### src/rtl/rs_dispatch_queue_pkg.sv
// rtl/rs_dispatch_queue_pkg.sv - shared class encodings, port indices and opcode constants
package rs_dispatch_queue_pkg;

    typedef enum logic [2:0] {
        CLS_ALU = 3'd0,
        CLS_MUL = 3'd1,
        CLS_DIV = 3'd2,
        CLS_LS  = 3'd3,
        CLS_BR  = 3'd4
    } cls_e;

    localparam int NUM_PORTS = 6;
    localparam int PORT_PASS = 0;
    localparam int PORT_ALU  = 1;
    localparam int PORT_MUL  = 2;
    localparam int PORT_DIV  = 3;
    localparam int PORT_LS   = 4;
    localparam int PORT_BR   = 5;

    localparam logic [6:0] OP_NONE   = 7'b0000000;
    localparam logic [6:0] OP_JAL    = 7'b1101111;
    localparam logic [6:0] OP_JALR   = 7'b1100111;
    localparam logic [6:0] OP_BRANCH = 7'b1100011;
    localparam logic [6:0] OP_LOAD   = 7'b0000011;
    localparam logic [6:0] OP_STORE  = 7'b0100011;
    localparam logic [6:0] OP_REG    = 7'b0110011;

    localparam logic [6:0] F7_MULDIV = 7'b0000001;
    localparam logic [2:0] F3_MUL    = 3'b000;
    localparam logic [2:0] F3_DIV    = 3'b100;
    localparam logic [2:0] F3_REM    = 3'b110;

    // ALU-class work goes to PASS only when both operands are already present
    function automatic logic [NUM_PORTS-1:0] port_onehot(cls_e cls, logic [1:0] ops, logic pass_en);
        logic [NUM_PORTS-1:0] v;
        v = '0;
        case (cls)
            CLS_BR:  v[PORT_BR]  = 1'b1;
            CLS_LS:  v[PORT_LS]  = 1'b1;
            CLS_MUL: v[PORT_MUL] = 1'b1;
            CLS_DIV: v[PORT_DIV] = 1'b1;
            default: begin
                if (pass_en && (ops == 2'b11)) v[PORT_PASS] = 1'b1;
                else                           v[PORT_ALU]  = 1'b1;
            end
        endcase
        return v;
    endfunction

endpackage

### src/rtl/rs_dispatch_queue_if.sv
// rtl/rs_dispatch_queue_if.sv - enqueue, wakeup and dispatch bundle with master/slave views
interface rs_dispatch_queue_if #(
    parameter int DEPTH = 4,
    parameter int PHY_W = 8,
    parameter int XLEN  = 32
);
    logic                       in_valid;
    logic                       in_ready;
    logic [6:0]                 in_opcode;
    logic [2:0]                 in_func3;
    logic [6:0]                 in_funct7;
    logic [XLEN-1:0]            in_pc;
    logic [XLEN-1:0]            in_immediate;
    logic [XLEN-1:0]            in_inst_num;
    logic [XLEN-1:0]            in_op1_data;
    logic [XLEN-1:0]            in_op2_data;
    logic [PHY_W-1:0]           in_rd_phy;
    logic [PHY_W-1:0]           in_op1_phy;
    logic [PHY_W-1:0]           in_op2_phy;
    logic [1:0]                 in_valid_ops;
    logic [9:0]                 in_ctrl;
    logic                       in_branch;
    logic                       in_taken;
    logic                       in_hit;

    logic                       cdb_valid;
    logic [PHY_W-1:0]           cdb_phy;
    logic [XLEN-1:0]            cdb_data;

    logic [5:0]                 out_valid;
    logic [5:0]                 out_ready;
    logic [6:0]                 out_opcode;
    logic [2:0]                 out_func3;
    logic [6:0]                 out_funct7;
    logic [XLEN-1:0]            out_pc;
    logic [XLEN-1:0]            out_immediate;
    logic [XLEN-1:0]            out_inst_num;
    logic [XLEN-1:0]            out_op1_data;
    logic [XLEN-1:0]            out_op2_data;
    logic [PHY_W-1:0]           out_rd_phy;
    logic [PHY_W-1:0]           out_op1_phy;
    logic [PHY_W-1:0]           out_op2_phy;
    logic [1:0]                 out_valid_ops;
    logic [9:0]                 out_ctrl;
    logic                       out_branch;
    logic                       out_taken;
    logic                       out_hit;

    logic [$clog2(DEPTH):0]     count;

    modport slave (
        input  in_valid, in_opcode, in_func3, in_funct7, in_pc, in_immediate, in_inst_num,
               in_op1_data, in_op2_data, in_rd_phy, in_op1_phy, in_op2_phy, in_valid_ops,
               in_ctrl, in_branch, in_taken, in_hit, cdb_valid, cdb_phy, cdb_data, out_ready,
        output in_ready, out_valid, out_opcode, out_func3, out_funct7, out_pc, out_immediate,
               out_inst_num, out_op1_data, out_op2_data, out_rd_phy, out_op1_phy, out_op2_phy,
               out_valid_ops, out_ctrl, out_branch, out_taken, out_hit, count
    );

    modport master (
        output in_valid, in_opcode, in_func3, in_funct7, in_pc, in_immediate, in_inst_num,
               in_op1_data, in_op2_data, in_rd_phy, in_op1_phy, in_op2_phy, in_valid_ops,
               in_ctrl, in_branch, in_taken, in_hit, cdb_valid, cdb_phy, cdb_data, out_ready,
        input  in_ready, out_valid, out_opcode, out_func3, out_funct7, out_pc, out_immediate,
               out_inst_num, out_op1_data, out_op2_data, out_rd_phy, out_op1_phy, out_op2_phy,
               out_valid_ops, out_ctrl, out_branch, out_taken, out_hit, count
    );

endinterface

### src/rtl/rs_dispatch_queue_classify.sv
// rtl/rs_dispatch_queue_classify.sv - combinational decode of an instruction into its issue class
module dispatch_classify
    import rs_dispatch_queue_pkg::*;
(
    input  logic [6:0] opcode_i,
    input  logic [2:0] func3_i,
    input  logic [6:0] funct7_i,
    output cls_e       cls_o
);

    // Branch/jump and memory opcodes first; only M-extension MUL/DIV/REM leave the ALU class
    always_comb begin
        cls_o = CLS_ALU;
        if (opcode_i == OP_JAL || opcode_i == OP_JALR || opcode_i == OP_BRANCH) begin
            cls_o = CLS_BR;
        end else if (opcode_i == OP_LOAD || opcode_i == OP_STORE) begin
            cls_o = CLS_LS;
        end else if (opcode_i == OP_REG && funct7_i == F7_MULDIV) begin
            if (func3_i == F3_MUL)                          cls_o = CLS_MUL;
            else if (func3_i == F3_DIV || func3_i == F3_REM) cls_o = CLS_DIV;
        end
    end

endmodule

### src/rtl/rs_dispatch_queue.sv
// rtl/rs_dispatch_queue.sv - in-order reservation queue with CDB wakeup and one-hot port dispatch
module rs_dispatch_queue
    import rs_dispatch_queue_pkg::*;
#(
    parameter int DEPTH   = 4,
    parameter int PHY_W   = 8,
    parameter int XLEN    = 32,
    parameter int PASS_EN = 1
) (
    input  logic                clk,
    input  logic                reset,
    input  logic                flush,
    rs_dispatch_queue_if.slave  bus
);

    localparam int PTR_W = $clog2(DEPTH);
    localparam int CNT_W = PTR_W + 1;

    typedef struct packed {
        cls_e             cls;
        logic [6:0]       opcode;
        logic [2:0]       func3;
        logic [6:0]       funct7;
        logic [XLEN-1:0]  pc;
        logic [XLEN-1:0]  imm;
        logic [XLEN-1:0]  inst_num;
        logic [XLEN-1:0]  op1_data;
        logic [XLEN-1:0]  op2_data;
        logic [PHY_W-1:0] rd_phy;
        logic [PHY_W-1:0] op1_phy;
        logic [PHY_W-1:0] op2_phy;
        logic [1:0]       valid_ops;
        logic [9:0]       ctrl;
        logic             branch;
        logic             taken;
        logic             hit;
    } entry_t;

    entry_t            mem_q [DEPTH];
    logic [DEPTH-1:0]  vld_q;
    logic [PTR_W-1:0]  wr_ptr_q, wr_ptr_d;
    logic [PTR_W-1:0]  rd_ptr_q, rd_ptr_d;
    logic [CNT_W-1:0]  count_q, count_d;

    cls_e              in_cls;
    entry_t            in_entry;
    entry_t            head;
    logic              full, empty, enq, write, deq;
    logic [5:0]        port_sel;

    dispatch_classify u_classify (
        .opcode_i (bus.in_opcode),
        .func3_i  (bus.in_func3),
        .funct7_i (bus.in_funct7),
        .cls_o    (in_cls)
    );

    assign full  = (count_q == CNT_W'(DEPTH));
    assign empty = (count_q == '0);
    assign enq   = bus.in_valid && !full && !flush;
    // A zero opcode completes the handshake but never takes a slot
    assign write = enq && (bus.in_opcode != OP_NONE);
    assign head  = mem_q[rd_ptr_q];
    assign deq   = |(bus.out_valid & bus.out_ready);

    // Incoming entry, including a same-cycle CDB match on either source tag
    always_comb begin
        in_entry           = '0;
        in_entry.cls       = in_cls;
        in_entry.opcode    = bus.in_opcode;
        in_entry.func3     = bus.in_func3;
        in_entry.funct7    = bus.in_funct7;
        in_entry.pc        = bus.in_pc;
        in_entry.imm       = bus.in_immediate;
        in_entry.inst_num  = bus.in_inst_num;
        in_entry.op1_data  = bus.in_op1_data;
        in_entry.op2_data  = bus.in_op2_data;
        in_entry.rd_phy    = bus.in_rd_phy;
        in_entry.op1_phy   = bus.in_op1_phy;
        in_entry.op2_phy   = bus.in_op2_phy;
        in_entry.valid_ops = bus.in_valid_ops;
        in_entry.ctrl      = bus.in_ctrl;
        in_entry.branch    = bus.in_branch;
        in_entry.taken     = bus.in_taken;
        in_entry.hit       = bus.in_hit;
        if (bus.cdb_valid && bus.in_op1_phy == bus.cdb_phy) begin
            in_entry.valid_ops[1] = 1'b1;
            in_entry.op1_data     = bus.cdb_data;
        end
        if (bus.cdb_valid && bus.in_op2_phy == bus.cdb_phy) begin
            in_entry.valid_ops[0] = 1'b1;
            in_entry.op2_data     = bus.cdb_data;
        end
    end

    // Next pointers and occupancy; flush wins over any concurrent enqueue or dequeue
    always_comb begin
        wr_ptr_d = wr_ptr_q + PTR_W'(write);
        rd_ptr_d = rd_ptr_q + PTR_W'(deq);
        count_d  = count_q + CNT_W'(write) - CNT_W'(deq);
        if (flush) begin
            wr_ptr_d = '0;
            rd_ptr_d = '0;
            count_d  = '0;
        end
    end

    // Control state: pointers, occupancy and per-entry valid bits
    always_ff @(posedge clk) begin
        if (reset) begin
            wr_ptr_q <= '0;
            rd_ptr_q <= '0;
            count_q  <= '0;
            vld_q    <= '0;
        end else begin
            wr_ptr_q <= wr_ptr_d;
            rd_ptr_q <= rd_ptr_d;
            count_q  <= count_d;
            if (flush) begin
                vld_q <= '0;
            end else begin
                if (deq)   vld_q[rd_ptr_q] <= 1'b0;
                if (write) vld_q[wr_ptr_q] <= 1'b1;
            end
        end
    end

    // Entry payload: CDB wakeup of resident entries, then capture of the new entry
    always_ff @(posedge clk) begin
        for (int i = 0; i < DEPTH; i++) begin
            if (vld_q[i] && bus.cdb_valid) begin
                if (mem_q[i].op1_phy == bus.cdb_phy) begin
                    mem_q[i].valid_ops[1] <= 1'b1;
                    mem_q[i].op1_data     <= bus.cdb_data;
                end
                if (mem_q[i].op2_phy == bus.cdb_phy) begin
                    mem_q[i].valid_ops[0] <= 1'b1;
                    mem_q[i].op2_data     <= bus.cdb_data;
                end
            end
        end
        if (write && !reset) mem_q[wr_ptr_q] <= in_entry;
    end

    // Port choice for the head, derived purely from registered entry state
    always_comb begin
        port_sel = '0;
        if (!empty) port_sel = port_onehot(head.cls, head.valid_ops, PASS_EN != 0);
    end

    assign bus.in_ready      = !full;
    assign bus.count         = count_q;
    assign bus.out_valid     = port_sel;
    assign bus.out_opcode    = empty ? '0 : head.opcode;
    assign bus.out_func3     = empty ? '0 : head.func3;
    assign bus.out_funct7    = empty ? '0 : head.funct7;
    assign bus.out_pc        = empty ? '0 : head.pc;
    assign bus.out_immediate = empty ? '0 : head.imm;
    assign bus.out_inst_num  = empty ? '0 : head.inst_num;
    assign bus.out_op1_data  = empty ? '0 : head.op1_data;
    assign bus.out_op2_data  = empty ? '0 : head.op2_data;
    assign bus.out_rd_phy    = empty ? '0 : head.rd_phy;
    assign bus.out_op1_phy   = empty ? '0 : head.op1_phy;
    assign bus.out_op2_phy   = empty ? '0 : head.op2_phy;
    assign bus.out_valid_ops = empty ? '0 : head.valid_ops;
    assign bus.out_ctrl      = empty ? '0 : head.ctrl;
    assign bus.out_branch    = empty ? 1'b0 : head.branch;
    assign bus.out_taken     = empty ? 1'b0 : head.taken;
    assign bus.out_hit       = empty ? 1'b0 : head.hit;

endmodule

### src/flat_wrapper.sv
// flat-port wrapper written by rule: the top's interface ports become plain ports
module rs_dispatch_queue_flat import rs_dispatch_queue_pkg::*;
#(
    parameter int DEPTH   = 4,
    parameter int PHY_W   = 8,
    parameter int XLEN    = 32,
    parameter int PASS_EN = 1
)
  (clk, reset, flush, bus_in_valid, bus_in_opcode, bus_in_func3, bus_in_funct7, bus_in_pc, bus_in_immediate, bus_in_inst_num, bus_in_op1_data, bus_in_op2_data, bus_in_rd_phy, bus_in_op1_phy, bus_in_op2_phy, bus_in_valid_ops, bus_in_ctrl, bus_in_branch, bus_in_taken, bus_in_hit, bus_cdb_valid, bus_cdb_phy, bus_cdb_data, bus_out_ready, bus_in_ready, bus_out_valid, bus_out_opcode, bus_out_func3, bus_out_funct7, bus_out_pc, bus_out_immediate, bus_out_inst_num, bus_out_op1_data, bus_out_op2_data, bus_out_rd_phy, bus_out_op1_phy, bus_out_op2_phy, bus_out_valid_ops, bus_out_ctrl, bus_out_branch, bus_out_taken, bus_out_hit, bus_count);
  rs_dispatch_queue_if #(.DEPTH(DEPTH), .PHY_W(PHY_W), .XLEN(XLEN)) bus_i ();
  input  logic clk;
  input  logic reset;
  input  logic flush;
  input wire logic [$bits(bus_i.in_valid)-1:0] bus_in_valid;
  input wire logic [$bits(bus_i.in_opcode)-1:0] bus_in_opcode;
  input wire logic [$bits(bus_i.in_func3)-1:0] bus_in_func3;
  input wire logic [$bits(bus_i.in_funct7)-1:0] bus_in_funct7;
  input wire logic [$bits(bus_i.in_pc)-1:0] bus_in_pc;
  input wire logic [$bits(bus_i.in_immediate)-1:0] bus_in_immediate;
  input wire logic [$bits(bus_i.in_inst_num)-1:0] bus_in_inst_num;
  input wire logic [$bits(bus_i.in_op1_data)-1:0] bus_in_op1_data;
  input wire logic [$bits(bus_i.in_op2_data)-1:0] bus_in_op2_data;
  input wire logic [$bits(bus_i.in_rd_phy)-1:0] bus_in_rd_phy;
  input wire logic [$bits(bus_i.in_op1_phy)-1:0] bus_in_op1_phy;
  input wire logic [$bits(bus_i.in_op2_phy)-1:0] bus_in_op2_phy;
  input wire logic [$bits(bus_i.in_valid_ops)-1:0] bus_in_valid_ops;
  input wire logic [$bits(bus_i.in_ctrl)-1:0] bus_in_ctrl;
  input wire logic [$bits(bus_i.in_branch)-1:0] bus_in_branch;
  input wire logic [$bits(bus_i.in_taken)-1:0] bus_in_taken;
  input wire logic [$bits(bus_i.in_hit)-1:0] bus_in_hit;
  input wire logic [$bits(bus_i.cdb_valid)-1:0] bus_cdb_valid;
  input wire logic [$bits(bus_i.cdb_phy)-1:0] bus_cdb_phy;
  input wire logic [$bits(bus_i.cdb_data)-1:0] bus_cdb_data;
  input wire logic [$bits(bus_i.out_ready)-1:0] bus_out_ready;
  output wire logic [$bits(bus_i.in_ready)-1:0] bus_in_ready;
  output wire logic [$bits(bus_i.out_valid)-1:0] bus_out_valid;
  output wire logic [$bits(bus_i.out_opcode)-1:0] bus_out_opcode;
  output wire logic [$bits(bus_i.out_func3)-1:0] bus_out_func3;
  output wire logic [$bits(bus_i.out_funct7)-1:0] bus_out_funct7;
  output wire logic [$bits(bus_i.out_pc)-1:0] bus_out_pc;
  output wire logic [$bits(bus_i.out_immediate)-1:0] bus_out_immediate;
  output wire logic [$bits(bus_i.out_inst_num)-1:0] bus_out_inst_num;
  output wire logic [$bits(bus_i.out_op1_data)-1:0] bus_out_op1_data;
  output wire logic [$bits(bus_i.out_op2_data)-1:0] bus_out_op2_data;
  output wire logic [$bits(bus_i.out_rd_phy)-1:0] bus_out_rd_phy;
  output wire logic [$bits(bus_i.out_op1_phy)-1:0] bus_out_op1_phy;
  output wire logic [$bits(bus_i.out_op2_phy)-1:0] bus_out_op2_phy;
  output wire logic [$bits(bus_i.out_valid_ops)-1:0] bus_out_valid_ops;
  output wire logic [$bits(bus_i.out_ctrl)-1:0] bus_out_ctrl;
  output wire logic [$bits(bus_i.out_branch)-1:0] bus_out_branch;
  output wire logic [$bits(bus_i.out_taken)-1:0] bus_out_taken;
  output wire logic [$bits(bus_i.out_hit)-1:0] bus_out_hit;
  output wire logic [$bits(bus_i.count)-1:0] bus_count;
  assign bus_i.in_valid = bus_in_valid;
  assign bus_i.in_opcode = bus_in_opcode;
  assign bus_i.in_func3 = bus_in_func3;
  assign bus_i.in_funct7 = bus_in_funct7;
  assign bus_i.in_pc = bus_in_pc;
  assign bus_i.in_immediate = bus_in_immediate;
  assign bus_i.in_inst_num = bus_in_inst_num;
  assign bus_i.in_op1_data = bus_in_op1_data;
  assign bus_i.in_op2_data = bus_in_op2_data;
  assign bus_i.in_rd_phy = bus_in_rd_phy;
  assign bus_i.in_op1_phy = bus_in_op1_phy;
  assign bus_i.in_op2_phy = bus_in_op2_phy;
  assign bus_i.in_valid_ops = bus_in_valid_ops;
  assign bus_i.in_ctrl = bus_in_ctrl;
  assign bus_i.in_branch = bus_in_branch;
  assign bus_i.in_taken = bus_in_taken;
  assign bus_i.in_hit = bus_in_hit;
  assign bus_i.cdb_valid = bus_cdb_valid;
  assign bus_i.cdb_phy = bus_cdb_phy;
  assign bus_i.cdb_data = bus_cdb_data;
  assign bus_i.out_ready = bus_out_ready;
  assign bus_in_ready = bus_i.in_ready;
  assign bus_out_valid = bus_i.out_valid;
  assign bus_out_opcode = bus_i.out_opcode;
  assign bus_out_func3 = bus_i.out_func3;
  assign bus_out_funct7 = bus_i.out_funct7;
  assign bus_out_pc = bus_i.out_pc;
  assign bus_out_immediate = bus_i.out_immediate;
  assign bus_out_inst_num = bus_i.out_inst_num;
  assign bus_out_op1_data = bus_i.out_op1_data;
  assign bus_out_op2_data = bus_i.out_op2_data;
  assign bus_out_rd_phy = bus_i.out_rd_phy;
  assign bus_out_op1_phy = bus_i.out_op1_phy;
  assign bus_out_op2_phy = bus_i.out_op2_phy;
  assign bus_out_valid_ops = bus_i.out_valid_ops;
  assign bus_out_ctrl = bus_i.out_ctrl;
  assign bus_out_branch = bus_i.out_branch;
  assign bus_out_taken = bus_i.out_taken;
  assign bus_out_hit = bus_i.out_hit;
  assign bus_count = bus_i.count;
  rs_dispatch_queue #(.DEPTH(DEPTH), .PHY_W(PHY_W), .XLEN(XLEN), .PASS_EN(PASS_EN)) u_core (.clk(clk), .reset(reset), .flush(flush), .bus(bus_i));
endmodule
### config.mk
export PLATFORM = ihp-sg13g2
export DESIGN_NAME = rs_dispatch_queue_flat
export DESIGN_NICKNAME = d
export VERILOG_FILES = /design/src/rtl/rs_dispatch_queue_pkg.sv /design/src/rtl/rs_dispatch_queue_if.sv /design/src/rtl/rs_dispatch_queue_classify.sv /design/src/rtl/rs_dispatch_queue.sv /design/src/flat_wrapper.sv
export SDC_FILE = /design/constraint.sdc
export NUM_CORES = 1
export LEC_CHECK = 0
export BUFFER_PORTS_ARGS = -buffer_cell sg13g2_buf_1
export CORE_MARGIN = 17
export CORE_UTILIZATION = 60
export CTS_BUF_LIST = sg13g2_buf_4
export DETAILED_ROUTE_END_ITERATION = 8
export PLACE_DENSITY = 0.82
export SLEW_MARGIN = 25
export SYNTH_ARGS = -nofsm -noshare
export SYNTH_HDL_FRONTEND = slang
export SYNTH_SLANG_ARGS = --single-unit
### constraint.sdc
create_clock -name clk -period 1.7 [get_ports clk]
set_clock_uncertainty 0.1 [all_clocks]
set_input_delay 0.17 -clock clk [delete_from_list [all_inputs] [get_ports clk]]
set_output_delay 0.17 -clock clk [all_outputs]
set_load 0.03 [all_outputs]
After elaboration in Yosys (flattened, before gate mapping)
Memories as Yosys holds them, arrays and structs flattened. A register that Yosys moved wholly into a read port is not among the register bits.
Index checks and enable logic that the tools add are counted.
{ "totals": {"ff_bits": 11, "mem_bits_rw": 876, "inputBits": 267, "wordCells": 136, "mem_count": 1} }
{ "memory_table": {"columns": ["name", "depth", "word_bits", "rd", "rd_clocked_by_memory_dff", "write_ports", "line", "source"], "rows": [
  ["u_core.mem_q", 4, 219, 5, 1, 5, "rs_dispatch_queue.sv:39", "entry_t mem_q [DEPTH];"]
]} }
{ "op_classes": {"addsub": 4, "magnitude_cmp": 4, "n_eq_ne": 25, "mux": 68, "bitwise": 4, "reduce_logical": 26} }
{ "ops": {"columns": ["op", "n"], "rows": [
  ["$mux W32", 7],
  ["$eq A8 B8 Y1", 10],
  ["$mux W1", 39],
  ["$mux W8", 3],
  ["$eq A7 B7 Y1 const B", 3],
  ["$mux W4", 4],
  ["$eq A7 B6 Y1 const B", 2],
  ["$mux W2", 7],
  ["$mux W7", 2],
  ["$logic_and A1 B1 Y1", 13],
  ["$eq A3 B3 Y1 const B", 4],
  ["$mux W10", 1],
  ["$eq A7 B1 Y1 const B", 1],
  ["$eq A7 B2 Y1 const B", 1],
  ["$reduce_bool A7 Y1", 1],
  ["$and A6 B6 Y6", 1],
  ["$eq A3 B2 Y1 const B", 2],
  ["$logic_not A3 Y1", 2],
  ["$lt A2 B3 Y1 const B", 2],
  ["$mux W3", 2],
  ["$mux W6", 1],
  ["$reduce_or A6 Y1", 1],
  ["$add A2 B1 Y2", 2],
  ["$and A4 B4 Y4", 1],
  ["12 further kinds", 19]
]} }

Logic depth before layout (Yosys ltp)
Gate-level depths: netlist of the first run.
{ "depth": {"word_depth": 11, "ltp_mapped": 11, "mapped_depth_nobuf": 6} }

Hierarchy
A second synthesis of the first run with hierarchy kept.
{ "hier_totals": {"hier_cells": 3458, "area_unflattened_um2": 79497.3} }
{ "by_module_without_submodules": {"columns": ["mod", "n_inst", "cells_per_inst", "area_per_inst_um2", "seq_area_each_um2"], "rows": [
  ["rs_dispatch_queue", 1, 3443, 79339.4, 43453.1],
  ["dispatch_classify", 1, 15, 157.9, 0.0]
]} }

Least setup slack after synthesis of the first run
Ideal clock, no wire load.
{ "synth_path": {"path_kind": "reg-to-reg", "from": "register u_core.count_q[1] (netlist: u_core.bus.count[1])", "to": "memory u_core.mem_q[0][200] in the netlist's numbering", "setup_ns": 0.122, "arrival_time_ns": 1.387, "required_time_ns": 1.478, "slack_ns": 0.091, "path_stages_with_launch": 10, "synth_period_minus_slack_ns": 1.609, "cell_sequence": "dfrbpq_1 > buf_8 > nor2_2 > a221oi_1 > buf_8 > and4_1 > buf_8 > buf_4 > buf_8 > mux2_1"} }
{ "synth_lines": {"columns": ["element", "line", "source"], "rows": [
  ["start, declared", "rs_dispatch_queue.sv:43", "logic [CNT_W-1:0] count_q, count_d;"],
  ["start signal, assigned", "rs_dispatch_queue.sv:118", "count_q <= count_d;"],
  ["end, declared", "rs_dispatch_queue.sv:39", null]
]} }

==> results of run 1 <==
worst max-delay path, delay by kind of cell (launching register included):
family | cells | cell delay [ns]
buffers and inverters | 6 | 0.59
DFF | 1 | 0.22
muxes | 1 | 0.18
and+or+nand+nor | 2 | 0.22
per-stage QoR:
stage / setup TNS, ns / util (%) / hold slack [ns] / power [W] / instance area, µm²
2_1_floorplan: 0 / - / 0.162 / 0.0353 / 86900
6_report: -75.47 / 80.7 / 0.0789 / 0.0487 / 107000
3_5_place_dp: -115.27 / 69.8 / 0.184 / 0.0368 / 92600
4_1_cts: -121.31 / 77.9 / 0.000226 / 0.0471 / 103000
3_3_place_gp: -94.69 / 69.7 / 0.173 / 0.0367 / 92600
5_1_grt: -197.39 / 80.7 / -0.0118 / 0.0498 / 107000
placed cells by master (no fill, tap or decap), drive strengths merged, types with 4 or more instances in the layout:
cell type    instances
a22oi              160
mux2               609
buf               1295
nand3               16
mux4               219
nand4               15
nand2b               8
nor2               317
nor2b              229
xnor2               51
nand2               34
a221oi               4
and4                 5
tiehi              887
nor3               114
xor2                35
nor4                15
a21oi                9
or4                  5
and2                 7
dlygate4sd3        321
o21ai              183
inv                120
dfrbpq             887
flip-flops by register name, indices dropped and copies added (netlist names):
name              count
u_core.bus.count      3
u_core.rd_ptr_q       2
u_core.wr_ptr_q       2
u_core.mem_q        876
u_core.vld_q          4
power by group:
group | switching [W] | internal [W]
clock | 0.00572 | 0.00470
sequential | 0.000979 | 0.0308
combinational | 0.00270 | 0.00374
layout make-up:
type                    count  area share [%]
flip-flops and latches    887            40.6
clock buffers             209            2.83
tie cells                 887            6.01
multi-input cells        2047            29.9
inverters                  45           0.229
clock inverters            75           0.430
repair buffers           1407            20.0
how the worst max path moves through the flow:
stage,startpoint,endpoint,slack [ns]
2_1_floorplan,u_core.bus.count[1]$_SDFF_PP0_,u_core.mem_q[0][200]$_DFFE_PP_,0.09
3_3_place_gp,bus_in_opcode[5],u_core.mem_q[1][133]$_DFFE_PP_,-0.26
3_5_place_dp,bus_in_opcode[5],u_core.mem_q[3][4]$_DFFE_PP_,-0.44
4_1_cts,u_core.rd_ptr_q[0]$_SDFF_PP0_,bus_out_immediate[9],-0.42
5_1_grt,u_core.rd_ptr_q[0]$_SDFF_PP0_,bus_out_op1_data[22],-0.58
6_report,u_core.rd_ptr_q[0]$_SDFF_PP0_,bus_out_valid[2],-0.39
cells by family (layout without fill, tap and decap cells):
| group | Yosys count | in the layout |
|---|---|---|
| flip-flops | 887 | 887 |
| AND/OR/NAND/NOR | 774 | 774 |
| XOR/XNOR | 86 | 86 |
| other | 1 | 887 |
| AO/OA/AOI/OAI | 359 | 359 |
| buffers and inverters | 383 | 1736 |
| multiplexers | 828 | 828 |
per-layer routing:
metal,GRT usage [%],routed length [µm],vias up
Metal5,0,235,-
Metal4,1.32,20400,33
Metal3,21.8,81700,2287
Metal2,39.0,114000,17800
Metal1,-,-,16400
repair_timing:
action	4_1_cts	5_1_grt
endpoints found under the setup margin	653	1092
gates resized for setup	535	298
gates cloned	0	0
endpoints found under the hold margin	887	160
hold buffers	255	66
pin swaps	9	13
setup buffers	42	54
==> impl_metrics.csv, run 1 <==
group,metric,value,unit
logic_synthesis,yosys.area_share.xor_xnor,1.55,%
logic_synthesis,postSynthAreaPerCell,24.2,µm²
clock_tree,htree_levels,5,
timing,drv_fanout,1,
power,powerDensity,454,mW/mm²
global_route,grt_pass1_wl,281000,µm
finish,finalNetCount,5746,
critical_path,end_kind,"output port",
power,p_leak,2720,nW
critical_path,crit_required,1.43,ns
timing,fin_crit_sh,123,%
timing,rsz0062_at_grt,"yes",
clock_tree,clockBufferDepth,4,
logic_synthesis,yosys_warnings,1,
outcome,violations,"fanout limit, setup timing",
finish,antenna_cells,0,
timing,finalSetupViolations,612,
routing,drc,0,
floorplanning,fp.dieW,400,µm
timing,finalWorstSetupSlack,-0.389,ns
logic_synthesis,synth_mux_area_share,24.1,%
critical_path,slowest_stage,"dfrbpq_2",
placement,place_worst_setup_slack,-0.442,ns
global_route,antenna_found_initial,3,
routing,vias,36500,
clock_tree,clk_latency,0.62,ns
routing,drtPass1Iterations,5,
floorplanning,ioPinCount,493,
critical_path,r2r_setup_slack,-0.24,ns
routing,drt_wl_total,216000,µm
logic_synthesis,synth_area_leaders,"dfrbpq_1 54%, mux2_1 14%, mux4_1 10%",
flow_run,cap_viol_max_count,0,
timing,worst_slew_pin_slew,0.401,ns
clock_tree,numClockSinks,887,
critical_path,cp.arrival,1.82,ns
global_route,globalRouteOverflowTotal,0,
logic_synthesis,yosys-top-cells-count,"887 x dfrbpq_1, 609 x mux2_1, 229 x nor2b_1",
logic_synthesis,netlist.area_leader.share,54.0,%
global_route,grt_max_degree,17,
timing,finalHoldViolCount,0,
critical_path,start_kind,"flop",
finish,areaGrowthSynthToFinish,33.2,%
placement,placed_cells,4868,
critical_path,path_max_fanout,7,
floorplanning,die-area,0.160,mm²
min_path,hold_class,"in -> reg",
logic_synthesis,ys_types,36,
routing,avgViaCountPerCell,6.56,
finish,fillerInstances,3987,
clock_tree,cts_tree,"done",
logic_synthesis,synth_most_common_cell,"dfrbpq_1",
min_path,min_from,"bus_in_inst_num[30]",
clock_tree,path_clk_slew,0.05,ns
logic_synthesis,ys_ff_latch,887,
finish,ff_latch_area,0.0435,mm²
routing,wl_per_cell,38.9,µm
outcome,status,"finished, violations left",
logic_synthesis,synthSimpleGateAreaFrac,9.18,%
logic_synthesis,ys_seq_area_share,54.0,%
critical_path,r2r-end,"u_core.bus.count[0]$_SDFF_PP0_",
min_path,hold_end,"u_core.mem_q[3][133]$_DFFE_PP_",
logic_synthesis,synth_compound_area_share,4.45,%
timing,drv_slew,0,
critical_path,max_stage_delay,0.22,ns
floorplanning,start_util,60.6,%
floorplanning,tap-cell-count,0,
critical_path,reg2reg_from,"u_core.rd_ptr_q[1]$_SDFF_PP0_",
floorplanning,rows,96,
routing,antenna_left,0,
critical_path,crit_chain,"buf_8 > buf_8 > mux4_1 > buf_2 > buf_4 > buf_8 > nand2b_1 > nor3_2 > buf_8",
logic_synthesis,synth-main-ff-cell,"dfrbpq_1",
global_route,gr-usage-all-layers,15.1,%
critical_path,crit_path_frequent_cell,"buf_8",
floorplanning,core_region_area,0.133,mm²
floorplanning,fp.dieH,400,µm
logic_synthesis,syn_area,0.0804,mm²
finish,instances_no_fill,5557,
power,vdd_drop_max,9.37,mV
timing,min_period,2.09,ns
finish,drive_gt1_share,20.7,%
placement,hpwlAfterDp,131000,µm
routing,drt_iter0_markers,3301,
logic_synthesis,synth_comb_area_leader,"multiplexers",
finish,multi_input_area,0.0321,mm²
logic_synthesis,postSynthCellCount,3318,
placement,port_buffers,492,
critical_path,ff2ff_path_depth,13,
timing,relSlewSlack,84.0,%
critical_path,path_class,"reg -> out",
min_path,hold_path_depth,3,
clock_tree,cts_root_buf,"buf_4",
placement,gp_congestion,0.563,
clock_tree,numCtsBuffers,204,
timing,timing.fmax,479,MHz
global_route,grt_pass1_vias,34700,
logic_synthesis,synth_area_leader_cell,"dfrbpq_1",
No activity file was read; power rests on OpenSTA's default activity.
==> inputs of run 2 (changes only) <==
--- a/config.mk
+++ b/config.mk
@@ -10,6 +10,7 @@
 export CORE_UTILIZATION = 60
 export CTS_BUF_LIST = sg13g2_buf_4
 export DETAILED_ROUTE_END_ITERATION = 8
+export GPL_TIMING_DRIVEN = 0
 export PLACE_DENSITY = 0.82
 export SLEW_MARGIN = 25
 export SYNTH_ARGS = -nofsm -noshare
==> impl_metrics.csv, run 2 (synthesis results as in run 1) <==
group,metric,value,unit
routing,drtPass1Iterations,5,
flow_run,cap_viol_max_count,0,
timing,finalWorstSetupSlack,-0.508,ns
critical_path,crit_buf_inv,3,
critical_path,crit_required,1.43,ns
critical_path,crit_family,"buffers and inverters",
routing,antenna_left,0,
timing,fin_crit_sh,130,%
critical_path,slowest_stage,"mux4_1",
floorplanning,fp.dieH,400,µm
floorplanning,core_region_area,0.133,mm²
timing,relSlewSlack,86.6,%
global_route,grt_max_degree,17,
routing,drt_wl_total,261000,µm
routing,vias,39700,
timing,drv_slew,0,
timing,tns,-176.70,ns
clock_tree,cts_root_buf,"buf_4",
finish,mostFrequentLayoutCells,"887 x tiehi, 882 x dfrbpq_1, 607 x mux2_1",
routing,wl_per_cell,46.4,µm
timing,timing.fmax,453,MHz
routing,drc,0,
floorplanning,start_util,60.6,%
placement,port_buffers,420,
finish,largest-register,"u_core.mem_q",
routing,avgViaCountPerCell,7.05,
min_path,hold_class,"in -> reg",
global_route,globalRouteOverflowTotal,0,
outcome,status,"finished, violations left",
critical_path,cp.arrival,1.94,ns
critical_path,max_stage_delay,0.33,ns
power,vdd_drop_max,7.62,mV
global_route,gr-usage-all-layers,16.6,%
clock_tree,htree_levels,5,
critical_path,end_kind,"output port",
finish,finalNetCount,5823,
critical_path,crit_chain,"buf_4 > mux4_1 > buf_1 > o21ai_1 > a21o_1 > nor2_1 > buf_2",
finish,areaGrowthSynthToFinish,43.9,%
critical_path,path_class,"reg -> out",
floorplanning,fp.dieW,400,µm
finish,final_common_cell,"tiehi",
timing,finalSetupViolations,896,
timing,drv_fanout,1,
routing,drt_iter0_markers,4627,
global_route,grt_pass1_vias,35400,
finish,final_area,0.116,mm²
global_route,grt_pass1_wl,302000,µm
clock_tree,clockBufferDepth,4,
timing,rsz0062_at_grt,"yes",
clock_tree,numClockSinks,887,
finish,drive_gt1_share,25.5,%
clock_tree,cts_tree,"done",
floorplanning,rows,96,
placement,gp_congestion,0.554,
placement,placed_area,0.0915,mm²
power,powerDensity,432,mW/mm²
clock_tree,clk_latency,0.64,ns
clock_tree,path_clk_slew,0.06,ns
floorplanning,die-area,0.160,mm²
placement,hpwlAfterDp,144000,µm
floorplanning,ioPinCount,493,
clock_tree,numCtsBuffers,204,
finish,largest_reg_flops,876,
critical_path,path_max_fanout,3,
timing,worst_slew_pin_slew,0.337,ns
timing,finalHoldViolCount,0,
global_route,antenna_found_initial,2,
finish,fillerInstances,3120,
outcome,violations,"fanout limit, setup timing",
critical_path,start_kind,"flop",
timing,min_period,2.21,ns
floorplanning,tap-cell-count,0,
power,p_leak,2490,nW
==> run 2: routing by layer <==
| metal | vias up | wire [µm] | global-route usage [%] |
|---|---|---|---|
| Metal1 | 16500 | - | - |
| Metal2 | 19700 | 131000 | 41.4 |
| Metal3 | 3295 | 98200 | 25.2 |
| Metal4 | 146 | 30800 | 1.37 |
| Metal5 | - | 1290 | 0.106 |
==> run 2: area by class of cell <==
type	count	area [µm²]	share of cell area [%]
flip-flops and latches	887	43500	37.5
multi-input cells	2047	32500	28.1
repair buffers	1176	22600	19.5
plain buffers	308	7100	6.13
tie cells	887	6440	5.56
clock buffers	209	3030	2.62
clock inverters	68	410	0.354
inverters	45	245	0.212
diodes	1	5.44	0.00470
==> run 2: what timing repair did <==
action	CTS	global route
setup buffers	61	145
endpoints found under the hold margin	887	144
hold buffers	263	68
pin swaps	9	53
gates cloned	0	0
resized for setup	1052	858
endpoints found under the setup margin	1098	1039
==> run 2: where the power goes <==
part | switching [W] | internal, W
Sequential | 0.00104 | 0.0308
Combinational | 0.00298 | 0.00438
Clock | 0.00613 | 0.00469
Total | 0.0102 | 0.0399
==> run 2: metrics by stage <==
stage          setup WS (ns)  cells  utilization (%)  power [W]  hold WS, ns
6_report              -0.508   5628             87.2     0.0500       0.0614
5_1_grt               -0.636   5627             87.2     0.0509      -0.0203
4_1_cts               -0.492   5436             80.1     0.0474     0.000975
3_5_place_dp           -1.30   4842             68.9     0.0367        0.180
3_3_place_gp          -0.765   4624             67.7     0.0364        0.172
2_1_floorplan         0.0913   4204                -     0.0353        0.162
==> run 2: worst register-to-register path, stage delays in order, from the launching register on <==
cell and delay, ns:
dfrbpq_2 0.23, buf_16 0.09, buf_16 0.07, buf_2 0.10, nor2b_1 0.14, a221oi_1 0.09, buf_2 0.14, buf_1 0.10
buf_1 0.08, nor4_1 0.24, nor4_2 0.10, buf_8 0.10, buf_8 0.07, buf_4 0.09, o21ai_1 0.14, a21oi_2 0.08
==> run 2: path summary, 6_finish.rpt <==
| path | slack [ns] | start | endpoint | cells past startpoint |
|---|---|---|---|---|
| worst min-delay path | 0.06 | bus_in_immediate[26] | u_core.mem_q[0][161]$_DFFE_PP_ | 3 |
| worst max-delay path | -0.51 | u_core.rd_ptr_q[0]$_SDFF_PP0_ | bus_out_valid[0] | 7 |
| worst max register to register | -0.38 | u_core.rd_ptr_q[0]$_SDFF_PP0_ | u_core.rd_ptr_q[1]$_SDFF_PP0_ | 15 |
| worst min register to register | 0.20 | u_core.mem_q[1][216]$_DFFE_PP_ | u_core.mem_q[1][216]$_DFFE_PP_ | 2 |
==> inputs of run 3 (changes only) <==
--- a/config.mk
+++ b/config.mk
@@ -12,6 +12,7 @@
 export DETAILED_ROUTE_END_ITERATION = 8
 export GPL_TIMING_DRIVEN = 0
 export PLACE_DENSITY = 0.82
+export RECOVER_POWER = 50
 export SLEW_MARGIN = 25
 export SYNTH_ARGS = -nofsm -noshare
 export SYNTH_HDL_FRONTEND = slang
==> impl_metrics.csv, run 3 (synthesis results as in run 1) <==
group,metric,value,unit
critical_path,start_kind,"flop",
floorplanning,fp.dieW,400,µm
floorplanning,ioPinCount,493,
global_route,grt_pass1_vias,35400,
clock_tree,numClockSinks,887,
placement,gp_congestion,0.554,
timing,drv_slew,0,
routing,antenna_left,0,
clock_tree,htree_levels,5,
placement,hpwlAfterDp,144000,µm
finish,largest-register,"u_core.mem_q",
finish,mostFrequentLayoutCells,"887 x tiehi, 884 x dfrbpq_1, 607 x mux2_1",
finish,final_area,0.116,mm²
min_path,min_from,"bus_cdb_phy[2]",
timing,timing.fmax,454,MHz
floorplanning,fp.dieH,400,µm
timing,rsz0062_at_grt,"yes",
placement,placed_area,0.0915,mm²
power,internal_power,0.0399,W
critical_path,path_max_fanout,3,
power,seq_power_share,63.7,%
global_route,grt_max_degree,17,
routing,drt_wl_total,261000,µm
routing,drt_iter0_markers,4788,
critical_path,crit_family,"buffers and inverters",
critical_path,reg2reg_from,"u_core.bus.count[0]$_SDFF_PP0_",
critical_path,path_class,"reg -> out",
critical_path,end_kind,"output port",
power,powerDensity,432,mW/mm²
clock_tree,numCtsBuffers,204,
finish,drive_gt1_share,25.4,%
floorplanning,rows,96,
power,swShare,20.3,%
power,p_comb_share,14.7,%
critical_path,slowest_stage,"mux4_1",
clock_tree,cts_tree,"done",
critical_path,crit_chain,"buf_4 > mux4_1 > buf_1 > o21ai_1 > a21o_1 > nor2_1 > buf_2",
outcome,violations,"fanout limit, setup timing",
timing,fin_crit_sh,130,%
global_route,globalRouteOverflowTotal,0,
floorplanning,tap-cell-count,0,
floorplanning,start_util,60.6,%
routing,drc,0,
clock_tree,clockBufferDepth,4,
min_path,hold_class,"in -> reg",
timing,holdWs,0.0615,ns
timing,finalHoldViolCount,0,
global_route,gr-usage-all-layers,16.6,%
critical_path,max_stage_delay,0.33,ns
timing,relSlewSlack,86.5,%
power,p_leak,2490,nW
critical_path,crit_buf_inv,3,
power,vdd_drop_max,7.51,mV
outcome,status,"finished, violations left",
global_route,grt_pass1_wl,302000,µm
critical_path,crit_required,1.43,ns
critical_path,cp.arrival,1.93,ns
routing,vias,39600,
placement,port_buffers,420,
timing,min_period,2.20,ns
routing,wl_per_cell,46.4,µm
timing,finalSetupViolations,1099,
finish,finalNetCount,5823,
power,p_switching,0.0101,W
timing,finalWorstSetupSlack,-0.502,ns
finish,areaGrowthSynthToFinish,43.9,%
critical_path,cp-startpoint,"u_core.rd_ptr_q[0]$_SDFF_PP0_",
finish,final_common_cell,"tiehi",
finish,largest_reg_flops,876,
clock_tree,clk_latency,0.64,ns
global_route,antenna_found_initial,2,
floorplanning,core_region_area,0.133,mm²
routing,avgViaCountPerCell,7.04,
timing,worst_slew_pin_slew,0.338,ns
clock_tree,cts_root_buf,"buf_4",
power,clockPowerShare,21.6,%
finish,fillerInstances,3126,
timing,drv_fanout,1,
routing,drtPass1Iterations,5,
floorplanning,die-area,0.160,mm²
clock_tree,path_clk_slew,0.06,ns
flow_run,cap_viol_max_count,0,
-- run 3: changes by cell type in the layout (fill, tap and decap cells not counted) --
cell           previous run  this run
buf_1                   358       360
buf_8                   410       409
nor2_1                  191       192
buf_4                   281       279
dfrbpq_1                882       884
dlygate4sd2_1             0         1
dfrbpq_2                  5         3
nor2_2                  126       125
-- run 3: timing repair --
action,in CTS,in global routing
pin swaps,9,53
hold buffers,263,68
setup endpoints to repair,1098,1039
hold endpoints to repair,887,144
setup buffers,61,145
resized for setup,1052,858
-- run 3: worst paths after layout --
path | to | slack (ns) | cells after the start
worst max-delay path | bus_out_valid[0] | -0.50 | 7
worst min-delay path | u_core.mem_q[1][71]$_DFFE_PP_ | 0.06 | 7
worst max register to register | u_core.mem_q[0][66]$_DFFE_PP_ | -0.45 | 13
worst min register to register | u_core.mem_q[1][216]$_DFFE_PP_ | 0.21 | 2
-- run 3: layer usage --
layer,global-route usage (%),wire length (µm),up-vias
Metal4,1.37,31100,143
Metal2,41.4,131000,19700
Metal1,-,-,16500
Metal3,25.2,98300,3289
Metal5,0.106,1250,-
-- run 3: tightest hold or removal path, stage by stage --
cell and delay, ns:
buf_8 0.05, xnor2_1 0.09, nand4_1 0.06, or4_1 0.12, mux2_1 0.13, buf_8 0.09
o21ai_1 0.05
-- run 3: area by class of cell --
type                            count  area, µm²  share of cell area, %
Tie cell                          887       6440                   5.56
Multi-Input combinational cell   2047      32500                   28.1
Timing Repair Buffer             1176      22600                   19.5
Antenna cell                        1       5.44                0.00470
Sequential cell                   887      43500                   37.5
Inverter                           45        245                  0.212
Buffer                            308       7070                   6.11
Clock inverter                     68        410                  0.354
Clock buffer                      209       3030                   2.62
-- run 3: power groups by stage --
stage                     logic [W]  registers, W  clock network, W
after detailed placement    0.00472        0.0320                 0
after CTS                   0.00595        0.0316           0.00988
after floorplan             0.00366        0.0317                 0
after global routing        0.00764        0.0319            0.0114
after global placement      0.00456        0.0319                 0
final                       0.00736        0.0318            0.0108
-- run 3: per-stage QoR --
step                setup slack (ns)  total power [W]  TNS [ns]  utilization (%)  std cells
global route                  -0.636           0.0509   -441.76             87.2       5627
detailed placement             -1.30           0.0367   -733.46             68.9       4842
floorplan                     0.0913           0.0353         0                -       4204
global placement              -0.765           0.0364   -247.28             67.7       4624
finish                        -0.502           0.0500   -319.32             87.2       5628
CTS                           -0.492           0.0474   -243.55             80.1       5436
